The PDK used here is IHP SG13G2 with a modified .lib file: the timing, capacitance and power values were changed, while the .lef, .gds and wire RC files are unchanged. All results below are for the modified .lib, and differ from what the original PDK gives.

`config.mk`:
```
export PLATFORM = ihp-sg13g2
export DESIGN_NAME = load_use_fwd_unit
export DESIGN_NICKNAME = d
export VERILOG_FILES = /design/src/rtl/load_use_fwd_unit.sv
export SDC_FILE = /design/constraint.sdc
export NUM_CORES = 1
export LEC_CHECK = 0
export BUFFER_PORTS_ARGS = -buffer_cell sg13g2_buf_2
export CELL_PAD_IN_SITES_DETAIL_PLACEMENT = 1
export CELL_PAD_IN_SITES_GLOBAL_PLACEMENT = 1
export CORE_ASPECT_RATIO = 1.2
export CORE_UTILIZATION = 35
export CTS_CLUSTER_SIZE = 7
export DETAILED_ROUTE_END_ITERATION = 8
export LIB_FILES = /design/modified/sg13g2_stdcell_typ_1p20V_25C.lib
export PLACE_DENSITY_LB_ADDON = 0.1
export SYNTH_ARGS = -nofsm -noshare
export SYNTH_HDL_FRONTEND = slang
export SYNTH_SLANG_ARGS = --single-unit
export TNS_END_PERCENT = 20
```
`constraint.sdc`:
```
create_clock -name clk -period 3.1 [get_ports clk]
set_input_delay 0 -clock clk [delete_from_list [all_inputs] [get_ports clk]]
set_output_delay 0 -clock clk [all_outputs]
set_load 0.1 [all_outputs]
```
`src/rtl/load_use_fwd_unit.sv`:
```
// Load-use forwarding buffer: tracks in-flight loads in issue order and supplies
// returned load data to ID operands, stalling when a needed load is still outstanding.
module load_use_fwd_unit #(
  parameter int XLEN  = 32,
  parameter int REGW  = 5,
  parameter int DEPTH = 3
) (
  input  logic                         clk,
  input  logic                         rst_n,
  input  logic                         ld_issue,
  input  logic [REGW-1:0]              ld_rd,
  input  logic                         ld_data_vld,
  input  logic [XLEN-1:0]              ld_data,
  input  logic                         wb_retire,
  input  logic [REGW-1:0]              rs1,
  input  logic [REGW-1:0]              rs2,
  input  logic [XLEN-1:0]              fw0,
  input  logic [XLEN-1:0]              fw1,
  output logic [XLEN-1:0]              op0,
  output logic [XLEN-1:0]              op1,
  output logic                         hit0,
  output logic                         hit1,
  output logic                         stall,
  output logic [$clog2(DEPTH+1)-1:0]   count,
  output logic                         err
);

  localparam int PW = (DEPTH > 1) ? $clog2(DEPTH) : 1;
  localparam int CW = $clog2(DEPTH + 1);

  logic            valid_q [DEPTH];
  logic            ready_q [DEPTH];
  logic [REGW-1:0] rd_q    [DEPTH];
  logic [XLEN-1:0] data_q  [DEPTH];
  logic [PW-1:0]   wr_ptr;
  logic [PW-1:0]   rd_ptr;
  logic [CW-1:0]   count_q;
  logic            err_q;

  logic            dw_found;
  logic [PW-1:0]   dw_idx;
  logic            do_write;
  logic            do_pop;
  logic            do_push;
  logic            err_now;
  logic [XLEN-1:0] op_c  [2];
  logic            hit_c [2];
  logic            stall_c;

  // Slot holding the entry that is 'off' positions younger than the oldest one.
  function automatic logic [PW-1:0] age_idx(input logic [PW-1:0] base, input int off);
    int s;
    s = int'(base) + off;
    if (s >= DEPTH) s = s - DEPTH;
    return PW'(s);
  endfunction

  function automatic logic [PW-1:0] wrap_inc(input logic [PW-1:0] p);
    return (p == PW'(DEPTH - 1)) ? '0 : p + PW'(1);
  endfunction

  // Returned data belongs to the oldest entry still waiting; the pop may consume
  // that same write in the cycle it arrives.
  always_comb begin
    dw_found = 1'b0;
    dw_idx   = '0;
    for (int i = 0; i < DEPTH; i++) begin
      if (!dw_found && valid_q[age_idx(rd_ptr, i)] && !ready_q[age_idx(rd_ptr, i)]) begin
        dw_found = 1'b1;
        dw_idx   = age_idx(rd_ptr, i);
      end
    end
    do_write = ld_data_vld && dw_found;
    do_pop   = wb_retire && valid_q[rd_ptr] &&
               (ready_q[rd_ptr] || (do_write && (dw_idx == rd_ptr)));
    do_push  = ld_issue && (ld_rd != '0) && ((count_q != CW'(DEPTH)) || do_pop);
    err_now  = (ld_data_vld && !dw_found) || (wb_retire && !do_pop) ||
               (ld_issue && (ld_rd != '0) && !do_push);
  end

  // Operand lookup walks oldest to youngest so the last match is the youngest.
  always_comb begin
    logic [REGW-1:0] rs_k;
    logic            sel_found;
    logic [PW-1:0]   sel_idx;
    stall_c = 1'b0;
    for (int k = 0; k < 2; k++) begin
      rs_k      = (k == 0) ? rs1 : rs2;
      op_c[k]   = (k == 0) ? fw0 : fw1;
      hit_c[k]  = 1'b0;
      sel_found = 1'b0;
      sel_idx   = '0;
      for (int i = 0; i < DEPTH; i++) begin
        if ((rs_k != '0) && valid_q[age_idx(rd_ptr, i)] && (rd_q[age_idx(rd_ptr, i)] == rs_k)) begin
          sel_found = 1'b1;
          sel_idx   = age_idx(rd_ptr, i);
        end
      end
      if (sel_found) begin
        if (ready_q[sel_idx]) begin
          op_c[k]  = data_q[sel_idx];
          hit_c[k] = 1'b1;
        end else if (do_write && (dw_idx == sel_idx)) begin
          op_c[k]  = ld_data;
          hit_c[k] = 1'b1;
        end else begin
          stall_c = 1'b1;
        end
      end
    end
  end

  // Write, then pop, then push: a full-buffer push+pop reuses the popped slot.
  always_ff @(posedge clk or negedge rst_n) begin
    if (!rst_n) begin
      for (int i = 0; i < DEPTH; i++) begin
        valid_q[i] <= 1'b0;
        ready_q[i] <= 1'b0;
        rd_q[i]    <= '0;
        data_q[i]  <= '0;
      end
      wr_ptr  <= '0;
      rd_ptr  <= '0;
      count_q <= '0;
      err_q   <= 1'b0;
    end else begin
      if (do_write) begin
        data_q[dw_idx]  <= ld_data;
        ready_q[dw_idx] <= 1'b1;
      end
      if (do_pop) begin
        valid_q[rd_ptr] <= 1'b0;
        ready_q[rd_ptr] <= 1'b0;
        rd_ptr          <= wrap_inc(rd_ptr);
      end
      if (do_push) begin
        valid_q[wr_ptr] <= 1'b1;
        ready_q[wr_ptr] <= 1'b0;
        rd_q[wr_ptr]    <= ld_rd;
        wr_ptr          <= wrap_inc(wr_ptr);
      end
      count_q <= count_q + CW'(do_push) - CW'(do_pop);
      err_q   <= err_q | err_now;
    end
  end

  assign op0   = op_c[0];
  assign op1   = op_c[1];
  assign hit0  = hit_c[0];
  assign hit1  = hit_c[1];
  assign stall = stall_c;
  assign count = count_q;
  assign err   = err_q;

endmodule

```
`ihp-sg13g2_excerpts/config.mk`:
```
# Excerpt of ihp-sg13g2/config.mk
# The design's config.mk overrides what is set with ?=.
export DONT_USE_CELLS += \
sg13g2_lgcp_1 \
sg13g2_sighold \
sg13g2_slgcp_1 \
sg13g2_dfrbp_2
export CORE_MARGIN ?= 17.5
export PLACE_DENSITY ?= 0.65
export MIN_ROUTING_LAYER    ?= Metal2
export MAX_ROUTING_LAYER    ?= Metal5
```
`ihp-sg13g2_excerpts/tech.lef`:
```
# Excerpt of ihp-sg13g2/lef/sg13g2_tech.lef
LAYER Metal1
  TYPE ROUTING ;
  DIRECTION HORIZONTAL ;
  PITCH 0.42 ;
  WIDTH 0.16 ;
END Metal1
LAYER Metal2
  TYPE ROUTING ;
  DIRECTION VERTICAL ;
  PITCH 0.48 ;
  WIDTH 0.20 ;
END Metal2
LAYER Metal3
  TYPE ROUTING ;
  DIRECTION HORIZONTAL ;
  PITCH 0.42 ;
  WIDTH 0.20 ;
END Metal3
LAYER Metal4
  TYPE ROUTING ;
  DIRECTION VERTICAL ;
  PITCH 0.48 ;
  WIDTH 0.20 ;
END Metal4
LAYER Metal5
  TYPE ROUTING ;
  DIRECTION HORIZONTAL ;
  PITCH 0.42 ;
  WIDTH 0.20 ;
END Metal5
# Excerpt of ihp-sg13g2/lef/sg13g2_stdcell.lef
SITE CoreSite
  CLASS CORE ;
  SIZE 0.48 BY 3.78 ;
END CoreSite
```
`ihp-sg13g2_excerpts/setRC.tcl`:
```
# Excerpt of ihp-sg13g2/setRC.tcl
# Resistance in kohm and capacitance in pF, per um of wire. Final timing uses extracted values instead.
set_layer_rc -layer Metal2 -resistance 2.53519E-03 -capacitance 1.69121E-04
set_layer_rc -layer Metal3 -resistance 1.54329E-03 -capacitance 1.82832E-04
set_layer_rc -layer Metal4 -resistance 6.31424E-04 -capacitance 1.66454E-04
set_layer_rc -layer Metal5 -resistance 6.84051E-04 -capacitance 8.57431E-05
set_wire_rc -signal -resistance 2.07259E-03 -capacitance 1.73072E-04
set_wire_rc -clock -resistance 2.48603E-03 -capacitance 1.44812E-04
```
`ihp-sg13g2_excerpts/modified/cells.lib`:
```
/* Modified .lib (not the original IHP SG13G2 values) */
/* An excerpt, not the whole library; the values are the modified ones that the flow read. It holds,
   for a selection of cell families, the type with the most total area after synthesis of the first
   run. Some cells of the worst setup path after layout of the first run are included. Delay tables
   are given for some arcs of that path, cut to the rows and columns near its slews and loads. Where
   several tables fit an arc's edges, the slowest sets its delay; tables that set no delay on this
   path are left out. The other tables are samples, cut to their first index points. Everything else
   is left out. */
/* /design/modified/sg13g2_stdcell_typ_1p20V_25C.lib (modified) */
library (sg13g2_stdcell_typ_1p20V_25C) {
  delay_model : table_lookup;
  capacitive_load_unit (1,pf);
  leakage_power_unit : "1pW";
  time_unit : "1ns";
  voltage_unit : "1V";
  nom_voltage : 1.2;
  power_lut_template (POWER_7x7ds1) {
    variable_1 : input_transition_time;
    variable_2 : total_output_net_capacitance;
  }
  lu_table_template (TIMING_DELAY_7x7ds1) {
    variable_1 : input_net_transition;
    variable_2 : total_output_net_capacitance;
  }
  power_lut_template (passive_POWER_7x1ds1) {
    variable_1 : input_transition_time;
  }
  cell (sg13g2_a221oi_1) {
    area : 14.5152;
    cell_leakage_power : 132.599;
    pin (Y) {
      direction : "output";
      function : "!((A1*A2)+(B1*B2)+C1)";
      max_capacitance : 0.3;
      timing () {
        related_pin : "A1";
        timing_sense : negative_unate;
        timing_type : combinational;
        when : "(A2 * B1 * !B2 * !C1)";
        cell_rise (TIMING_DELAY_7x7ds1) {
          index_1 ("0.0186, 0.0966");
          index_2 ("0.001, 0.0234");
          values ( \
            "0.135623, 0.390335", \
            "0.171624, 0.429006" \
          );
        }
      }
      internal_power () {
        related_pin : "C1";
        rise_power (POWER_7x7ds1) {
          index_1 ("0.0186, 0.0966");
          index_2 ("0.001, 0.0234");
          values ( \
            "0.00436318, 0.00472901", \
            "0.00419543, 0.00444921" \
          );
        }
      }
    }
    pin (A1) {
      direction : "input";
      capacitance : 0.00305555;
    }
    pin (A2) {
      direction : "input";
      capacitance : 0.00309254;
    }
    pin (B1) {
      direction : "input";
      capacitance : 0.00301227;
    }
    pin (B2) {
      direction : "input";
      capacitance : 0.00311121;
    }
    pin (C1) {
      direction : "input";
      capacitance : 0.00294158;
    }
  }
  cell (sg13g2_and4_1) {
    area : 14.5152;
    cell_leakage_power : 88.1072;
    pin (X) {
      direction : "output";
      function : "(A*B*C*D)";
      max_capacitance : 0.3;
      timing () {
        related_pin : "D";
        timing_sense : positive_unate;
        timing_type : combinational;
        cell_rise (TIMING_DELAY_7x7ds1) {
          index_1 ("0.0186, 0.0966, 0.174");
          index_2 ("0.001, 0.0234, 0.039");
          values ( \
            "0.148049, 0.235866, 0.284125", \
            "0.177676, 0.265899, 0.314023", \
            "0.199436, 0.288767, 0.33688" \
          );
        }
      }
    }
    pin (A) {
      direction : "input";
      capacitance : 0.00196691;
    }
    pin (B) {
      direction : "input";
      capacitance : 0.00207151;
    }
    pin (C) {
      direction : "input";
      capacitance : 0.00206769;
    }
    pin (D) {
      direction : "input";
      capacitance : 0.00207429;
    }
  }
  cell (sg13g2_buf_1) {
    area : 7.2576;
    cell_leakage_power : 93.7694;
    pin (X) {
      direction : "output";
      function : "A";
      max_capacitance : 0.3;
    }
    pin (A) {
      direction : "input";
      capacitance : 0.00237656;
    }
  }
  cell (sg13g2_buf_2) {
    area : 9.072;
    pin (X) {
      direction : "output";
      function : "A";
      max_capacitance : 0.6;
      timing () {
        related_pin : "A";
        timing_sense : positive_unate;
        timing_type : combinational;
        cell_rise (TIMING_DELAY_7x7ds1) {
          index_1 ("0.0186, 0.0966, 0.174");
          index_2 ("0.001, 0.0468, 0.078");
          values ( \
            "0.0644785, 0.145132, 0.195462", \
            "0.107535, 0.189431, 0.239706", \
            "0.135393, 0.218993, 0.269345" \
          );
        }
      }
    }
    pin (A) {
      direction : "input";
      capacitance : 0.00275022;
    }
  }
  cell (sg13g2_dfrbpq_1) {
    area : 48.9888;
    cell_leakage_power : 352.256;
    pin (Q) {
      direction : "output";
      function : "IQ";
      max_capacitance : 0.3;
    }
    pin (CLK) {
      direction : "input";
      capacitance : 0.00293586;
      internal_power () {
        rise_power (passive_POWER_7x1ds1) {
          index_1 ("0.0186, 0.0966, 0.174");
          values ( \
            "0.0115991, 0.0111935, 0.0112212" \
          );
        }
      }
    }
    pin (D) {
      direction : "input";
      capacitance : 0.0015048;
    }
    pin (RESET_B) {
      direction : "input";
      capacitance : 0.00539186;
    }
    ff (IQ,IQN) {
      clear : "RESET_B'";
      clocked_on : "CLK";
      next_state : "D";
    }
  }
  cell (sg13g2_dfrbpq_2) {
    area : 50.8032;
    pin (Q) {
      direction : "output";
      function : "IQ";
      max_capacitance : 0.6;
      timing () {
        related_pin : "CLK";
        timing_sense : non_unate;
        timing_type : rising_edge;
        cell_rise (TIMING_DELAY_7x7ds1) {
          index_1 ("0.0186, 0.0966");
          index_2 ("0.0468, 0.078, 0.1296");
          values ( \
            "0.165079, 0.195135, 0.244544", \
            "0.190982, 0.221015, 0.270489" \
          );
        }
      }
    }
    pin (CLK) {
      direction : "input";
      capacitance : 0.0029458;
    }
    pin (D) {
      direction : "input";
      capacitance : 0.00150868;
    }
    pin (RESET_B) {
      direction : "input";
      capacitance : 0.00543856;
    }
    ff (IQ,IQN) {
      clear : "RESET_B'";
      clocked_on : "CLK";
      next_state : "D";
    }
  }
  cell (sg13g2_inv_1) {
    area : 5.4432;
    cell_leakage_power : 50.4026;
    pin (Y) {
      direction : "output";
      function : "!(A)";
      max_capacitance : 0.3;
      timing () {
        related_pin : "A";
        timing_sense : negative_unate;
        timing_type : combinational;
        cell_rise (TIMING_DELAY_7x7ds1) {
          index_1 ("0.0186, 0.0966, 0.174");
          index_2 ("0.001, 0.0234, 0.039");
          values ( \
            "0.0158348, 0.0653706, 0.0986655", \
            "0.0306717, 0.0980818, 0.132703", \
            "0.0380837, 0.123993, 0.162652" \
          );
        }
      }
    }
    pin (A) {
      direction : "input";
      capacitance : 0.00246601;
    }
  }
  cell (sg13g2_mux2_1) {
    area : 18.144;
    cell_leakage_power : 214.315;
    pin (X) {
      direction : "output";
      function : "(!S*A0)+(S*A1)";
      max_capacitance : 0.3;
      timing () {
        related_pin : "S";
        timing_sense : negative_unate;
        timing_type : combinational;
        when : "(A0 * !A1)";
        cell_fall (TIMING_DELAY_7x7ds1) {
          index_1 ("0.0186, 0.0966");
          index_2 ("0.001, 0.0234");
          values ( \
            "0.12336, 0.182169", \
            "0.153073, 0.211817" \
          );
        }
      }
      internal_power () {
        related_pin : "S";
        rise_power (POWER_7x7ds1) {
          index_1 ("0.0186, 0.0966");
          index_2 ("0.001, 0.0234, 0.039");
          values ( \
            "0.0121629, 0.0126729, 0.0127097", \
            "0.0120405, 0.0125246, 0.0126029" \
          );
        }
      }
    }
    pin (A0) {
      direction : "input";
      capacitance : 0.00236347;
    }
    pin (A1) {
      direction : "input";
      capacitance : 0.00245192;
    }
    pin (S) {
      direction : "input";
      capacitance : 0.00429276;
    }
  }
  cell (sg13g2_nand2_1) {
    area : 7.2576;
    cell_leakage_power : 47.1224;
    pin (Y) {
      direction : "output";
      function : "!(A*B)";
      max_capacitance : 0.3;
      timing () {
        related_pin : "A";
        timing_sense : negative_unate;
        timing_type : combinational;
        cell_rise (TIMING_DELAY_7x7ds1) {
          index_1 ("0.0186, 0.0966, 0.174");
          index_2 ("0.001, 0.0234");
          values ( \
            "0.0172657, 0.0660138", \
            "0.0332163, 0.0984299", \
            "0.0411763, 0.124114" \
          );
        }
      }
    }
    pin (A) {
      direction : "input";
      capacitance : 0.00300137;
    }
    pin (B) {
      direction : "input";
      capacitance : 0.00309724;
    }
  }
  cell (sg13g2_nor2_1) {
    area : 7.2576;
    pin (Y) {
      direction : "output";
      function : "!(A+B)";
      max_capacitance : 0.3;
      timing () {
        related_pin : "A";
        timing_sense : negative_unate;
        timing_type : combinational;
        cell_fall (TIMING_DELAY_7x7ds1) {
          index_1 ("0.0966, 0.174");
          index_2 ("0.001, 0.0234");
          values ( \
            "0.0498936, 0.11955", \
            "0.0645175, 0.153886" \
          );
        }
      }
    }
    pin (A) {
      direction : "input";
      capacitance : 0.00322312;
    }
    pin (B) {
      direction : "input";
      capacitance : 0.0030942;
    }
  }
  cell (sg13g2_nor3_1) {
    area : 9.072;
    cell_leakage_power : 48.4929;
    pin (Y) {
      direction : "output";
      function : "!(A+B+C)";
      max_capacitance : 0.3;
    }
    pin (A) {
      direction : "input";
      capacitance : 0.00319164;
    }
    pin (B) {
      direction : "input";
      capacitance : 0.0032036;
    }
    pin (C) {
      direction : "input";
      capacitance : 0.00307269;
    }
  }
  cell (sg13g2_o21ai_1) {
    area : 9.072;
    cell_leakage_power : 55.7216;
    pin (Y) {
      direction : "output";
      function : "!((A1+A2)*B1)";
      max_capacitance : 0.3;
      timing () {
        related_pin : "A1";
        timing_sense : negative_unate;
        timing_type : combinational;
        cell_rise (TIMING_DELAY_7x7ds1) {
          index_1 ("0.0186, 0.0966, 0.174");
          index_2 ("0.001, 0.0234, 0.039");
          values ( \
            "0.0494627, 0.165484, 0.244928", \
            "0.0705577, 0.189464, 0.269117", \
            "0.0842742, 0.209986, 0.289931" \
          );
        }
      }
    }
    pin (A1) {
      direction : "input";
      capacitance : 0.00286582;
    }
    pin (A2) {
      direction : "input";
      capacitance : 0.00283951;
    }
    pin (B1) {
      direction : "input";
      capacitance : 0.00272819;
    }
  }
  cell (sg13g2_or2_1) {
    area : 9.072;
    cell_leakage_power : 62.0433;
    pin (X) {
      direction : "output";
      function : "(A+B)";
      max_capacitance : 0.3;
      timing () {
        related_pin : "A";
        timing_sense : positive_unate;
        timing_type : combinational;
        cell_rise (TIMING_DELAY_7x7ds1) {
          index_1 ("0.0186, 0.0966, 0.174");
          index_2 ("0.001, 0.0234");
          values ( \
            "0.0687674, 0.149256", \
            "0.114107, 0.195234", \
            "0.143346, 0.225534" \
          );
        }
      }
    }
    pin (A) {
      direction : "input";
      capacitance : 0.00254281;
    }
    pin (B) {
      direction : "input";
      capacitance : 0.00236603;
    }
  }
  cell (sg13g2_xnor2_1) {
    area : 14.5152;
    cell_leakage_power : 95.4358;
    pin (Y) {
      direction : "output";
      function : "!(A^B)";
      max_capacitance : 0.3;
    }
    pin (A) {
      direction : "input";
      capacitance : 0.00635262;
    }
    pin (B) {
      direction : "input";
      capacitance : 0.00574979;
    }
  }
  cell (sg13g2_xor2_1) {
    area : 14.5152;
    pin (X) {
      direction : "output";
      function : "(A^B)";
      max_capacitance : 0.3;
      timing () {
        related_pin : "B";
        timing_sense : positive_unate;
        timing_type : combinational;
        when : "!A";
        cell_fall (TIMING_DELAY_7x7ds1) {
          index_1 ("0.0186, 0.0966");
          index_2 ("0.001, 0.0234");
          values ( \
            "0.0922995, 0.161739", \
            "0.127883, 0.198969" \
          );
        }
      }
    }
    pin (A) {
      direction : "input";
      capacitance : 0.00649216;
    }
    pin (B) {
      direction : "input";
      capacitance : 0.00580324;
    }
  }
}
```
The following results are with the modified .lib, not the original.
Word-level counts from Yosys, hierarchy flattened
Cells that the tools add are included.
{"block": "totals", "output_inout_bits": 70, "input_bits": 116, "reg_bits": 124, "wordCells": 216}
{"block": "classes", "reduce_logical": 46, "n_bitwise": 16, "n_eq_ne": 12, "n_lt_le_gt_ge": 14, "add_sub_neg": 9, "mux": 103}
{"op": "2-to-1 mux 32 bit", "n": 11}
{"op": "binary-select mux 32 bit (select 2 bit)", "n": 2}
{"op": "bitwise mux 96 bit", "n": 1}
{"op": "demux 32 bit (select 2 bit)", "n": 1}
{"op": "2-to-1 mux 1 bit", "n": 44}
{"op": "2-to-1 mux 5 bit", "n": 7}
{"op": "logical AND 1 bit", "n": 31}
{"op": "binary-select mux 5 bit (select 2 bit)", "n": 3}
{"op": "equality test 5 bit", "n": 6}
{"op": "2-to-1 mux 2 bit", "n": 14}
{"op": ">= comparator 3 bit (second input constant)", "n": 8}
{"op": "inverter 2 -> 3 bit", "n": 8}
{"op": "binary-select mux 1 bit (select 2 bit)", "n": 10}
{"op": "bitwise mux 15 bit", "n": 1}
{"op": "2-to-1 mux 3 bit", "n": 5}
{"op": "nonzero test 5 bit", "n": 3}
{"op": "demux 5 bit (select 2 bit)", "n": 1}
{"op": "AND 3 bit", "n": 3}
{"op": "< comparator 3 x 1 -> 1 bit (second input constant)", "n": 3}
{"op": "logical NOT 1 bit", "n": 8}
{"op": "demux 1 bit (select 2 bit)", "n": 3}
{"op": "equality test 2 bit", "n": 3}
{"op": ">= comparator 3 x 2 -> 1 bit (second input constant)", "n": 2}
{"op": "inverter 3 bit", "n": 2}
{"op": "12 further kinds", "n": 20}

Depth between registers and ports, before layout
Gate-level depths: netlist of the first run.
{"block": "depth", "depth_word": 28, "ltp_mapped": 17, "ltp_nobuf": 10}

Worst setup path before layout of the first run
Ideal clock, no wire load.
{"block": "synth_timing", "path_kind": "reg-to-output", "from": "register rd_ptr[1]", "to": "output op0[11]", "path_stages_with_launch": 16, "setup_slack_ns": -0.262, "t_required_ns": 3.100, "path_buffers": 5, "arrival_time_ns": 3.362, "cell_sequence": "dfrbpq_1 buf_16 mux2_2 mux2_2 or2_1 a221oi_1 buf_4 a21oi_2 a221oi_1 buf_4 xor2_1 and3_1 a22oi_1 buf_8 buf_16 a221oi_1"}
{"block": "synth_between", "elab_chain_len": 22, "elab_cells_between_ends": 85, "cone_classes": "add/sub: 5; order compare: 3; eq/ne: 4; mux: 51; bitwise: 4; reduce/logical: 18"}
{"item": "start, declared", "line": "36", "text": "logic [PW-1:0] rd_ptr;"}
{"item": "start signal, assigned", "line": "134", "text": "rd_ptr <= wrap_inc(rd_ptr);"}
{"item": "parallel branches: the longest is 21 deep, another holds adder 2 x 1 -> 3 bit"}
{"item": "2-to-1 mux 32 bit *", "line": "99", "text": "if (sel_found) begin"}
{"item": "end, declared", "line": "19", "text": "output logic [XLEN-1:0] op0,"}
Every way passes the cells marked *. The select of a mux whose other input is x is not followed.

Worst setup path after layout of the first run
{"block": "layout_timing", "from": "register rd_ptr[1]", "to": "output op0[31]"}
The elaborated chain is that of the path after synthesis.

Cells and area after synthesis of the first run, for the excerpt's cell types
{"lib_cell": "dfrbpq_1", "n": 124, "area_um2": 6074.6}
{"lib_cell": "mux2_1", "n": 246, "area_um2": 4463.4}
{"lib_cell": "a221oi_1", "n": 73, "area_um2": 1059.6}
{"lib_cell": "o21ai_1", "n": 79, "area_um2": 716.7}
{"lib_cell": "nand2_1", "n": 64, "area_um2": 464.5}
{"lib_cell": "buf_1", "n": 59, "area_um2": 428.2}
{"lib_cell": "inv_1", "n": 75, "area_um2": 408.2}
{"lib_cell": "nor3_1", "n": 40, "area_um2": 362.9}
{"lib_cell": "nor2_1", "n": 48, "area_um2": 348.4}
{"lib_cell": "buf_2", "n": 27, "area_um2": 244.9}
{"lib_cell": "or2_1", "n": 25, "area_um2": 226.8}
{"lib_cell": "xnor2_1", "n": 11, "area_um2": 159.7}
{"lib_cell": "and4_1", "n": 6, "area_um2": 87.1}
{"lib_cell": "xor2_1", "n": 4, "area_um2": 58.1}
{"lib_cell": "other types (18)", "n": 157, "area_um2": 1817.3}
{"lib_cell": "all cells", "n": 1038, "area_um2": 16920.4}

Cell delays on the worst setup path of the routed design of the first run
Loads are pin plus wire capacitance. Wire resistance can move a delay away from a plain table lookup.
{"block": "layout_path_start", "path_kind": "reg-to-output", "launch_clock_arrival_ns": 0.4557}
{"lib_cell": "dfrbpq_2", "arc": "CLK -> Q", "edge_in_out": "rise -> rise", "wire_delay_in_ns": 0.0000, "in_slew_ns": 0.0340, "load_pF": 0.0504, "arc_delay_ns": 0.1734}
{"lib_cell": "buf_8", "arc": "A -> X", "edge_in_out": "rise -> rise", "wire_delay_in_ns": 0.0007, "in_slew_ns": 0.0754, "load_pF": 0.0377, "arc_delay_ns": 0.1124}
{"lib_cell": "mux2_1", "arc": "S -> X", "edge_in_out": "rise -> fall", "wire_delay_in_ns": 0.0004, "in_slew_ns": 0.0384, "load_pF": 0.0138, "arc_delay_ns": 0.1644}
{"lib_cell": "mux2_1", "arc": "A0 -> X", "edge_in_out": "fall -> fall", "wire_delay_in_ns": 0.0001, "in_slew_ns": 0.0587, "load_pF": 0.0100, "arc_delay_ns": 0.1277}
{"lib_cell": "xor2_1", "arc": "B -> X", "edge_in_out": "fall -> fall", "wire_delay_in_ns": 0.0001, "in_slew_ns": 0.0481, "load_pF": 0.0053, "arc_delay_ns": 0.1191}
{"lib_cell": "a221oi_1", "arc": "C1 -> Y", "edge_in_out": "fall -> rise", "wire_delay_in_ns": 0.0001, "in_slew_ns": 0.0657, "load_pF": 0.0038, "arc_delay_ns": 0.1258}
{"lib_cell": "buf_2", "arc": "A -> X", "edge_in_out": "rise -> rise", "wire_delay_in_ns": 0.0000, "in_slew_ns": 0.1498, "load_pF": 0.0343, "arc_delay_ns": 0.1866}
{"lib_cell": "buf_8", "arc": "A -> X", "edge_in_out": "rise -> rise", "wire_delay_in_ns": 0.0007, "in_slew_ns": 0.0935, "load_pF": 0.0151, "arc_delay_ns": 0.1124}
{"lib_cell": "a22oi_1", "arc": "A2 -> Y", "edge_in_out": "rise -> fall", "wire_delay_in_ns": 0.0000, "in_slew_ns": 0.0282, "load_pF": 0.0055, "arc_delay_ns": 0.0907}
{"lib_cell": "a221oi_1", "arc": "A1 -> Y", "edge_in_out": "fall -> rise", "wire_delay_in_ns": 0.0001, "in_slew_ns": 0.0881, "load_pF": 0.0030, "arc_delay_ns": 0.1906}
{"lib_cell": "and4_1", "arc": "D -> X", "edge_in_out": "rise -> rise", "wire_delay_in_ns": 0.0000, "in_slew_ns": 0.1404, "load_pF": 0.0138, "arc_delay_ns": 0.2406}
{"lib_cell": "a21o_1", "arc": "A1 -> X", "edge_in_out": "rise -> rise", "wire_delay_in_ns": 0.0002, "in_slew_ns": 0.0843, "load_pF": 0.0249, "arc_delay_ns": 0.2360}
{"lib_cell": "buf_8", "arc": "A -> X", "edge_in_out": "rise -> rise", "wire_delay_in_ns": 0.0004, "in_slew_ns": 0.1398, "load_pF": 0.0286, "arc_delay_ns": 0.1361}
{"lib_cell": "buf_2", "arc": "A -> X", "edge_in_out": "rise -> rise", "wire_delay_in_ns": 0.0008, "in_slew_ns": 0.0374, "load_pF": 0.0569, "arc_delay_ns": 0.1703}
{"lib_cell": "nor2_1", "arc": "A -> Y", "edge_in_out": "rise -> fall", "wire_delay_in_ns": 0.0016, "in_slew_ns": 0.1409, "load_pF": 0.0072, "arc_delay_ns": 0.0806}
{"lib_cell": "a221oi_1", "arc": "C1 -> Y", "edge_in_out": "fall -> rise", "wire_delay_in_ns": 0.0001, "in_slew_ns": 0.0521, "load_pF": 0.0108, "arc_delay_ns": 0.1863}
{"lib_cell": "buf_1", "arc": "A -> X", "edge_in_out": "rise -> rise", "wire_delay_in_ns": 0.0002, "in_slew_ns": 0.2494, "load_pF": 0.0313, "arc_delay_ns": 0.2390}
{"lib_cell": "buf_16", "arc": "A -> X", "edge_in_out": "rise -> rise", "wire_delay_in_ns": 0.0011, "in_slew_ns": 0.1545, "load_pF": 0.1037, "arc_delay_ns": 0.1522}
{"block": "layout_path_end", "arrival_time_ns": 3.3081, "t_required_ns": 3.1000, "setup_slack_ns": -0.2081}

The following results are with the modified .lib, not the original.
==> run_results.csv, run 1 <==
group,metric,value,unit
min_path,min-delay-path-class,"input port to flip-flop",
worst_setup_path,required,3100,ps
clock_tree,cts_tree,"built",
final_layout,mostFrequentLayoutCell,"mux2_1",
final_layout,drive_above_1_share,23.7,%
grt,overflow,0,
worst_setup_path,cp-start-kind,"flip-flop",
run,cap_violations,0,
grt,grt_pass1_wl,73.4,mm
sta,period_share,107,%
detailed_routing,post_drt_wl_per_cell,34.7,um
grt,grt_pass1_vias,9884,
sta,hold_viol_final,0,
power,pwr_density_cell,339,nW/um2
grt,grt.total_usage,9.84,%
sta,finalMaxSlewViolations,0,
detailed_routing,routed_wl,49.1,mm
worst_setup_path,r2r_start,"rd_ptr[1]$_DFFE_PN0P_",
worst_setup_path,startpoint,"rd_ptr[1]$_DFFE_PN0P_",
clock_tree,clockBufferDepth,3,
detailed_routing,drtPass1Iterations,5,
placed_design,portBuffers,185,
detailed_routing,num_vias,9060,
final_layout,nFillCells,3103,
min_path,min_from,"ld_data[25]",
clock_tree,h-tree-depth,5,
synth,synth_area,16900,um2
sta,skew,17.5,ps
power,leakage,1020,nW
final_layout,areaGrowthSynthToFinish,40.8,%
detailed_routing,avgViaCountPerCell,6.40,
worst_setup_path,worst-r2r-cell-count,11,
clock_tree,clock-sinks,124,
power,total_power,8.09,mW
grt,grt_start_max_net_pins,17,
final_layout,n_antenna_cell,0,
sta,drv_fanout,1,
power,peakVddDrop,0.0107,V
placed_design,post_dp_cell_area,20800,um2
detailed_routing,ant_nets,0,
synth,yosysWarnings,1,
worst_setup_path,end_kind,"output pin",
worst_setup_path,rrSetupSlack,740,ps
sta,max_freq,302,MHz
placed_design,place.gp.congestion,0.480,
worst_setup_path,setup.worst_path.class,"flip-flop to output pin",
synth,ys_seq_elements,124,
die,start_util,35.5,%
die,num_rows,63,
worst_setup_path,cp_max_fo,8,
clock_tree,clkLatencyLatePin,460,ps
status,violations,"fanout limit, setup timing",
placed_design,place_hpwl,38.0,mm
final_layout,fin_util,50.0,%
sta,slew-limit-headroom,71.2,%
die,dieWidth,236,um
detailed_routing,drt_iter0_drc,465,
clock_tree,clock-root-buffer,"buf_8",
die,dieArea,65000,um2
clock_tree,clk_pin_slew,30,ps
clock_tree,numCtsBuffers,49,
worst_setup_path,r2r-end,"data_q[48]$_DFFE_PN0P_",
status,status,"finished with violations",
die,nWellTaps,0,
final_layout,final_area,23800,um2
synth,syn_avg_cell_area,16.3,um2
die,core,47700,um2
worst_setup_path,cp.arrival,3310,ps
sta,finalWorstSetupSlack,-208,ps
sta,setup_viol,57,
final_layout,final_cell_mix,"mux2_1, buf_2, buf_1, dfrbpq_1, o21ai_1",
die,die_y,276,um
sta,worst_pin_slew,722,ps
sta,period_needed,3310,ps
grt,grt_antenna_before_repair,0,
synth,synth_cell_types,32,
synth,ys_seq_area_share,35.9,%
die,top_level_ports,186,
final_layout,fin_nets,1528,
worst_setup_path,crit_path_end,"op0[31]",
synth,synth_cells,1038,
sta,rsz0062_at_grt,"yes",
detailed_routing,drc,0,
synth,synth_nets,1154,
[worst max-delay path: stages (launching register included)]
cell	delay (ps)
dfrbpq_2	170
buf_8	110
mux2_1	160
mux2_1	130
xor2_1	120
a221oi_1	130
buf_2	190
buf_8	110
a22oi_1	90
a221oi_1	190
and4_1	240
a21o_1	240
buf_8	140
buf_2	170
nor2_1	80
a221oi_1	190
buf_1	240
buf_16	150
[routing by layer]
layer / wire [um] / vias to the layer above / GRT usage, %
Metal5: 0 / - / 0
Metal4: 1030 / 0 / 0.151
Metal3: 21800 / 127 / 16.0
Metal2: 26300 / 4368 / 23.9
Metal1: - / 4565 / -
[worst min-delay path by stage]
stage / to / slack [ps] / cells past startpoint
floorplan: count[0]$_DFF_PN0_ / 70 / 0
global placement: data_q[57]$_DFFE_PN0P_ / 190 / 2
detailed placement: data_q[47]$_DFFE_PN0P_ / 190 / 2
CTS: data_q[57]$_DFFE_PN0P_ / 120 / 3
global route: data_q[92]$_DFFE_PN0P_ / 120 / 3
finish: data_q[57]$_DFFE_PN0P_ / 160 / 3
[timing repair]
action / 4_1_cts / 5_1_grt
pin swaps: 29 / 22
endpoints found under the setup margin: 67 / 67
hold buffers: 41 / 0
resized for setup: 74 / 35
setup buffers: 32 / 16
endpoints found under the hold margin: 121 / 0
[cells in the mapped netlist]
library cell | number | area share, %
buf_16 | 4 | 1.1
nor2_1 | 48 | 2.1
xnor2_1 | 11 | 0.94
mux2_2 | 2 | 0.24
xor2_1 | 4 | 0.34
nand2_1 | 64 | 2.7
nand2b_1 | 48 | 2.6
a21oi_1 | 12 | 0.64
inv_2 | 1 | 0.043
buf_2 | 27 | 1.4
nor3_1 | 40 | 2.1
buf_8 | 5 | 0.70
and3_1 | 2 | 0.15
and2_1 | 9 | 0.48
and4_1 | 6 | 0.51
inv_1 | 75 | 2.4
a21oi_2 | 2 | 0.17
or2_1 | 25 | 1.3
a22oi_1 | 19 | 1.2
or4_1 | 1 | 0.086
buf_4 | 7 | 0.60
a221oi_1 | 73 | 6.3
nand4_1 | 13 | 0.84
o21ai_1 | 79 | 4.2
a21o_1 | 8 | 0.60
buf_1 | 59 | 2.5
nor4_1 | 2 | 0.13
mux2_1 | 246 | 26
nand3_1 | 12 | 0.64
dfrbpq_1 | 124 | 36
nor2b_1 | 9 | 0.48
or3_1 | 1 | 0.075
[sequential cells by signal, indices dropped and copies added, names as in the netlist]
name     flops
valid_q      3
wr_ptr       2
err          1
rd_q        15
data_q      96
ready_q      3
count        2
rd_ptr       2
[cell families after synthesis]
logic type      after synthesis  synth area share (%)
compound gates              193                  13.1
xor+xnor                     15                  1.29
buf+inv                     178                  8.80
flops                       124                  35.9
mux                         248                  26.6
simple gates                280                  14.3
[layout make-up]
type	count	area (um2)	share of cell area, %
inverters	76	415	1.74
repair buffers	425	6390	26.8
flip-flops and latches	124	6080	25.5
clock buffers	54	1550	6.49
multi-input cells	736	9400	39.4
[report_power, final]
part / internal, mW / total [mW] / switching, mW
registers: 3.02 / 3.26 / 0.243
clock network: 1.45 / 2.13 / 0.680
logic: 1.56 / 2.69 / 1.13
[per-stage QoR]
step / setup slack, ps / TNS [ps] / cells / hold slack [ps]
after floorplan: -213 / -6180 / 1038 / 66.9
after global placement: 49.1 / 0 / 1278 / 188
after detailed placement: -43.1 / -234 / 1278 / 190
after CTS: -238 / -7150 / 1404 / 117
after global routing: -477 / -22050 / 1415 / 115
final: -208 / -4720 / 1415 / 156
Note: power is estimated with default switching activity, not from simulation.
==> run 2: changes to the inputs <==
ABC_AREA = 1   (was unset)
The following results are with the modified .lib, not the original.
==> run 2 against run 1 <==
  * The run ends with fanout limit unresolved
  * Critical path type unchanged
  * Final area rose by 14%
  * Die area up 23%
  * Non-clock buffer count is 3 lower
  * Largest power group is now combinational cells
  * Critical endpoint is now op0[5]
  * First-iteration DRC count up 74%
  * Area after synthesis increased by 27%
==> run_results.csv, run 2 <==
group,metric,value,unit
status,status,"finished with violations",
status,violations,"fanout limit",
grt,overflow,0,
placed_design,portBuffers,185,
final_layout,areaGrowthSynthToFinish,26.7,%
clock_tree,numCtsBuffers,49,
sta,max_freq,351,MHz
worst_setup_path,cp_num_buf_inv,7,
synth,syn_avg_cell_area,10.9,um2
synth,yosysMostFrequentCell,"nand2_1",
worst_setup_path,path_common_cell,"nand2_1",
worst_setup_path,path_delay_family,"simple AND/OR/NAND/NOR gates",
clock_tree,clk_pin_slew,30,ps
synth,ys_seq_area_share,28.2,%
worst_setup_path,cp_max_fo,8,
sta,worst_pin_slew,454,ps
detailed_routing,routed_wl,64.9,mm
die,core,60700,um2
sta,slew-limit-headroom,81.9,%
clock_tree,clkLatencyLatePin,450,ps
sta,rsz0062_at_grt,"no",
synth,synth_nets,2094,
grt,grt_start_max_net_pins,17,
grt,grt_pass1_vias,13300,
sta,skew,6.59,ps
synth,synthFlopType,"dfrbpq_1",
final_layout,final_cell_mix,"nand2_1, nand3_1, inv_1",
power,leakage,1270,nW
worst_setup_path,end_kind,"output pin",
worst_setup_path,critPathMaxStageDelay,210,ps
detailed_routing,post_drt_wl_per_cell,28.0,um
synth,yosys.area.top_type,"dfrbpq_1",
detailed_routing,num_vias,13300,
detailed_routing,drt_iter0_drc,811,
synth,yosysWarnings,1,
sta,hold_viol_final,0,
sta,fin_tns_setup,0,ps
synth,synth_top_area_share,28.2,%
sta,setup_viol,0,
grt,grt_pass1_wl,97.2,mm
final_layout,reg_top3,"data_q (96), rd_q (15)",
placed_design,place.gp.congestion,0.503,
sta,hold_slack,173,ps
worst_setup_path,cp-start-kind,"flip-flop",
sta,period_needed,2850,ps
detailed_routing,ant_nets,0,
sta,drv_fanout,1,
power,pwr_density_cell,450,nW/um2
detailed_routing,route.metal3.wl,21.5,mm
die,num_rows,71,
final_layout,n_antenna_cell,0,
clock_tree,cts_tree,"built",
worst_setup_path,setup.worst_path.class,"flip-flop to output pin",
final_layout,fin_nets,2432,
die,start_util,35.5,%
die,nWellTaps,0,
synth,ys_seq_elements,124,
synth,netlist_top_cells_count,"nand2_1, nand3_1, inv_1",
die,die_y,307,um
final_layout,largest_reg_flops,96,
detailed_routing,metal2_length,39.6,mm
detailed_routing,drtPass1Iterations,5,
detailed_routing,drc,0,
placed_design,place_hpwl,54.8,mm
die,dieWidth,261,um
die,top_level_ports,186,
detailed_routing,wl_metal4,3.79,mm
synth,synth_cells,1978,
final_layout,drive_above_1_share,17.9,%
detailed_routing,avgViaCountPerCell,5.75,
sta,period_share,91.8,%
worst_setup_path,cp.arrival,2850,ps
sta,finalMaxSlewViolations,0,
min_path,min-delay-path-class,"input port to flip-flop",
grt,grt.total_usage,10.5,%
power,peakVddDrop,0.0251,V
final_layout,mostFrequentLayoutCell,"nand2_1",
run,cap_violations,0,
die,dieArea,80100,um2
synth,synth_area,21500,um2
grt,grt_antenna_before_repair,0,
worst_setup_path,crit_chain,"buf_4 -> nand2_1 -> nand2_2 -> buf_4 -> nand2_2 -> nand3_1 -> nand3_1 -> nor2_1 -> nor2b_1 -> nand3_1 -> nand2_2 -> nand2_1 -> buf_2 -> buf_2 -> buf_1 -> nand2_1 -> nand2_1 -> nand3_1 -> nand2_1 -> nand2_1 -> inv_1 -> nand2_1 -> nand2_1 -> buf_16",
synth,synthTopCellsByArea,"dfrbpq_1, nand2_1, nand3_1",
final_layout,largest-register,"data_q",
clock_tree,clockBufferDepth,3,
clock_tree,clock-root-buffer,"buf_8",
worst_setup_path,critPathSlowestCell,"dfrbpq_1",
clock_tree,clock-sinks,124,
worst_setup_path,required,3100,ps
clock_tree,h-tree-depth,5,
synth,synth_cell_types,25,
## run 2: worst reg2reg max path: cells and delay by family, from the launching register on
family	cells	stage delay, ps
DFF	1	210
AOI/OAI and AO/OA	1	90
and+or+nand+nor	15	770
buffers and inverters	9	1310
## run 2: worst paths after layout
path	start	endpoint	slack [ps]	cells past startpoint
hold / removal	ld_rd[3]	rd_q[3]$_DFFE_PN0P_	170	4
max in group asynchronous	rst_n	data_q[65]$_DFFE_PN0P_	1900	5
setup / recovery	rd_ptr[1]$_DFFE_PN0P_	op0[5]	250	24
min in group asynchronous	rst_n	count[0]$_DFF_PN0_	200	2
hold reg to reg	data_q[54]$_DFFE_PN0P_	data_q[54]$_DFFE_PN0P_	200	2
setup reg to reg	rd_ptr[1]$_DFFE_PN0P_	rd_q[9]$_DFFE_PN0P_	620	25
## run 2: repair_timing
action,in CTS,in global routing
hold buffers,45,0
hold endpoints to repair,127,0
setup buffers,0,2
gates resized for setup,8,42
pin swaps,0,1
endpoints found under the setup margin,21,63
## run 2: cell families after synthesis
group           share of synthesized area [%]
simple gates                             45.7
xor+xnor                                0.270
buf+inv                                  18.4
compound gates                           7.35
flops                                    28.2
## run 2: per-stage QoR
step / area (um2) / total power, mW / util (%) / setup slack [ps] / cells
after floorplan: 21500 / 8.05 / - / 1140 / 1978
after global placement: 24800 / 9.95 / 40.9 / 494 / 2218
after detailed placement: 24800 / 10.1 / 40.9 / 438 / 2218
after CTS: 27100 / 12.3 / 44.7 / 13.0 / 2316
after global routing: 27300 / 13.0 / 44.9 / 2.31 / 2318
final: 27300 / 12.3 / 44.9 / 253 / 2318
## run 2: area by class of cell
class / count / area, um2
fillers: 4657 / 33400
repair buffers: 422 / 6240
flip-flops and latches: 124 / 6080
inverters: 324 / 1910
clock buffers: 53 / 1540
multi-input cells: 1395 / 11500
## run 2: power by group
part           internal [mW]  total [mW]  switching, mW
Clock                   1.45        2.13          0.683
Combinational           2.46        6.49           4.03
Sequential              3.31        3.64          0.334
Total                   7.22        12.3           5.05
## run 2: routing by layer
metal,up-vias,part of all wire [%],track usage (%)
Metal4,5,5.8,0.783
Metal3,335,33,12.3
Metal1,6830,-,-
Metal5,-,0.048,0
Metal2,6152,61,31.1
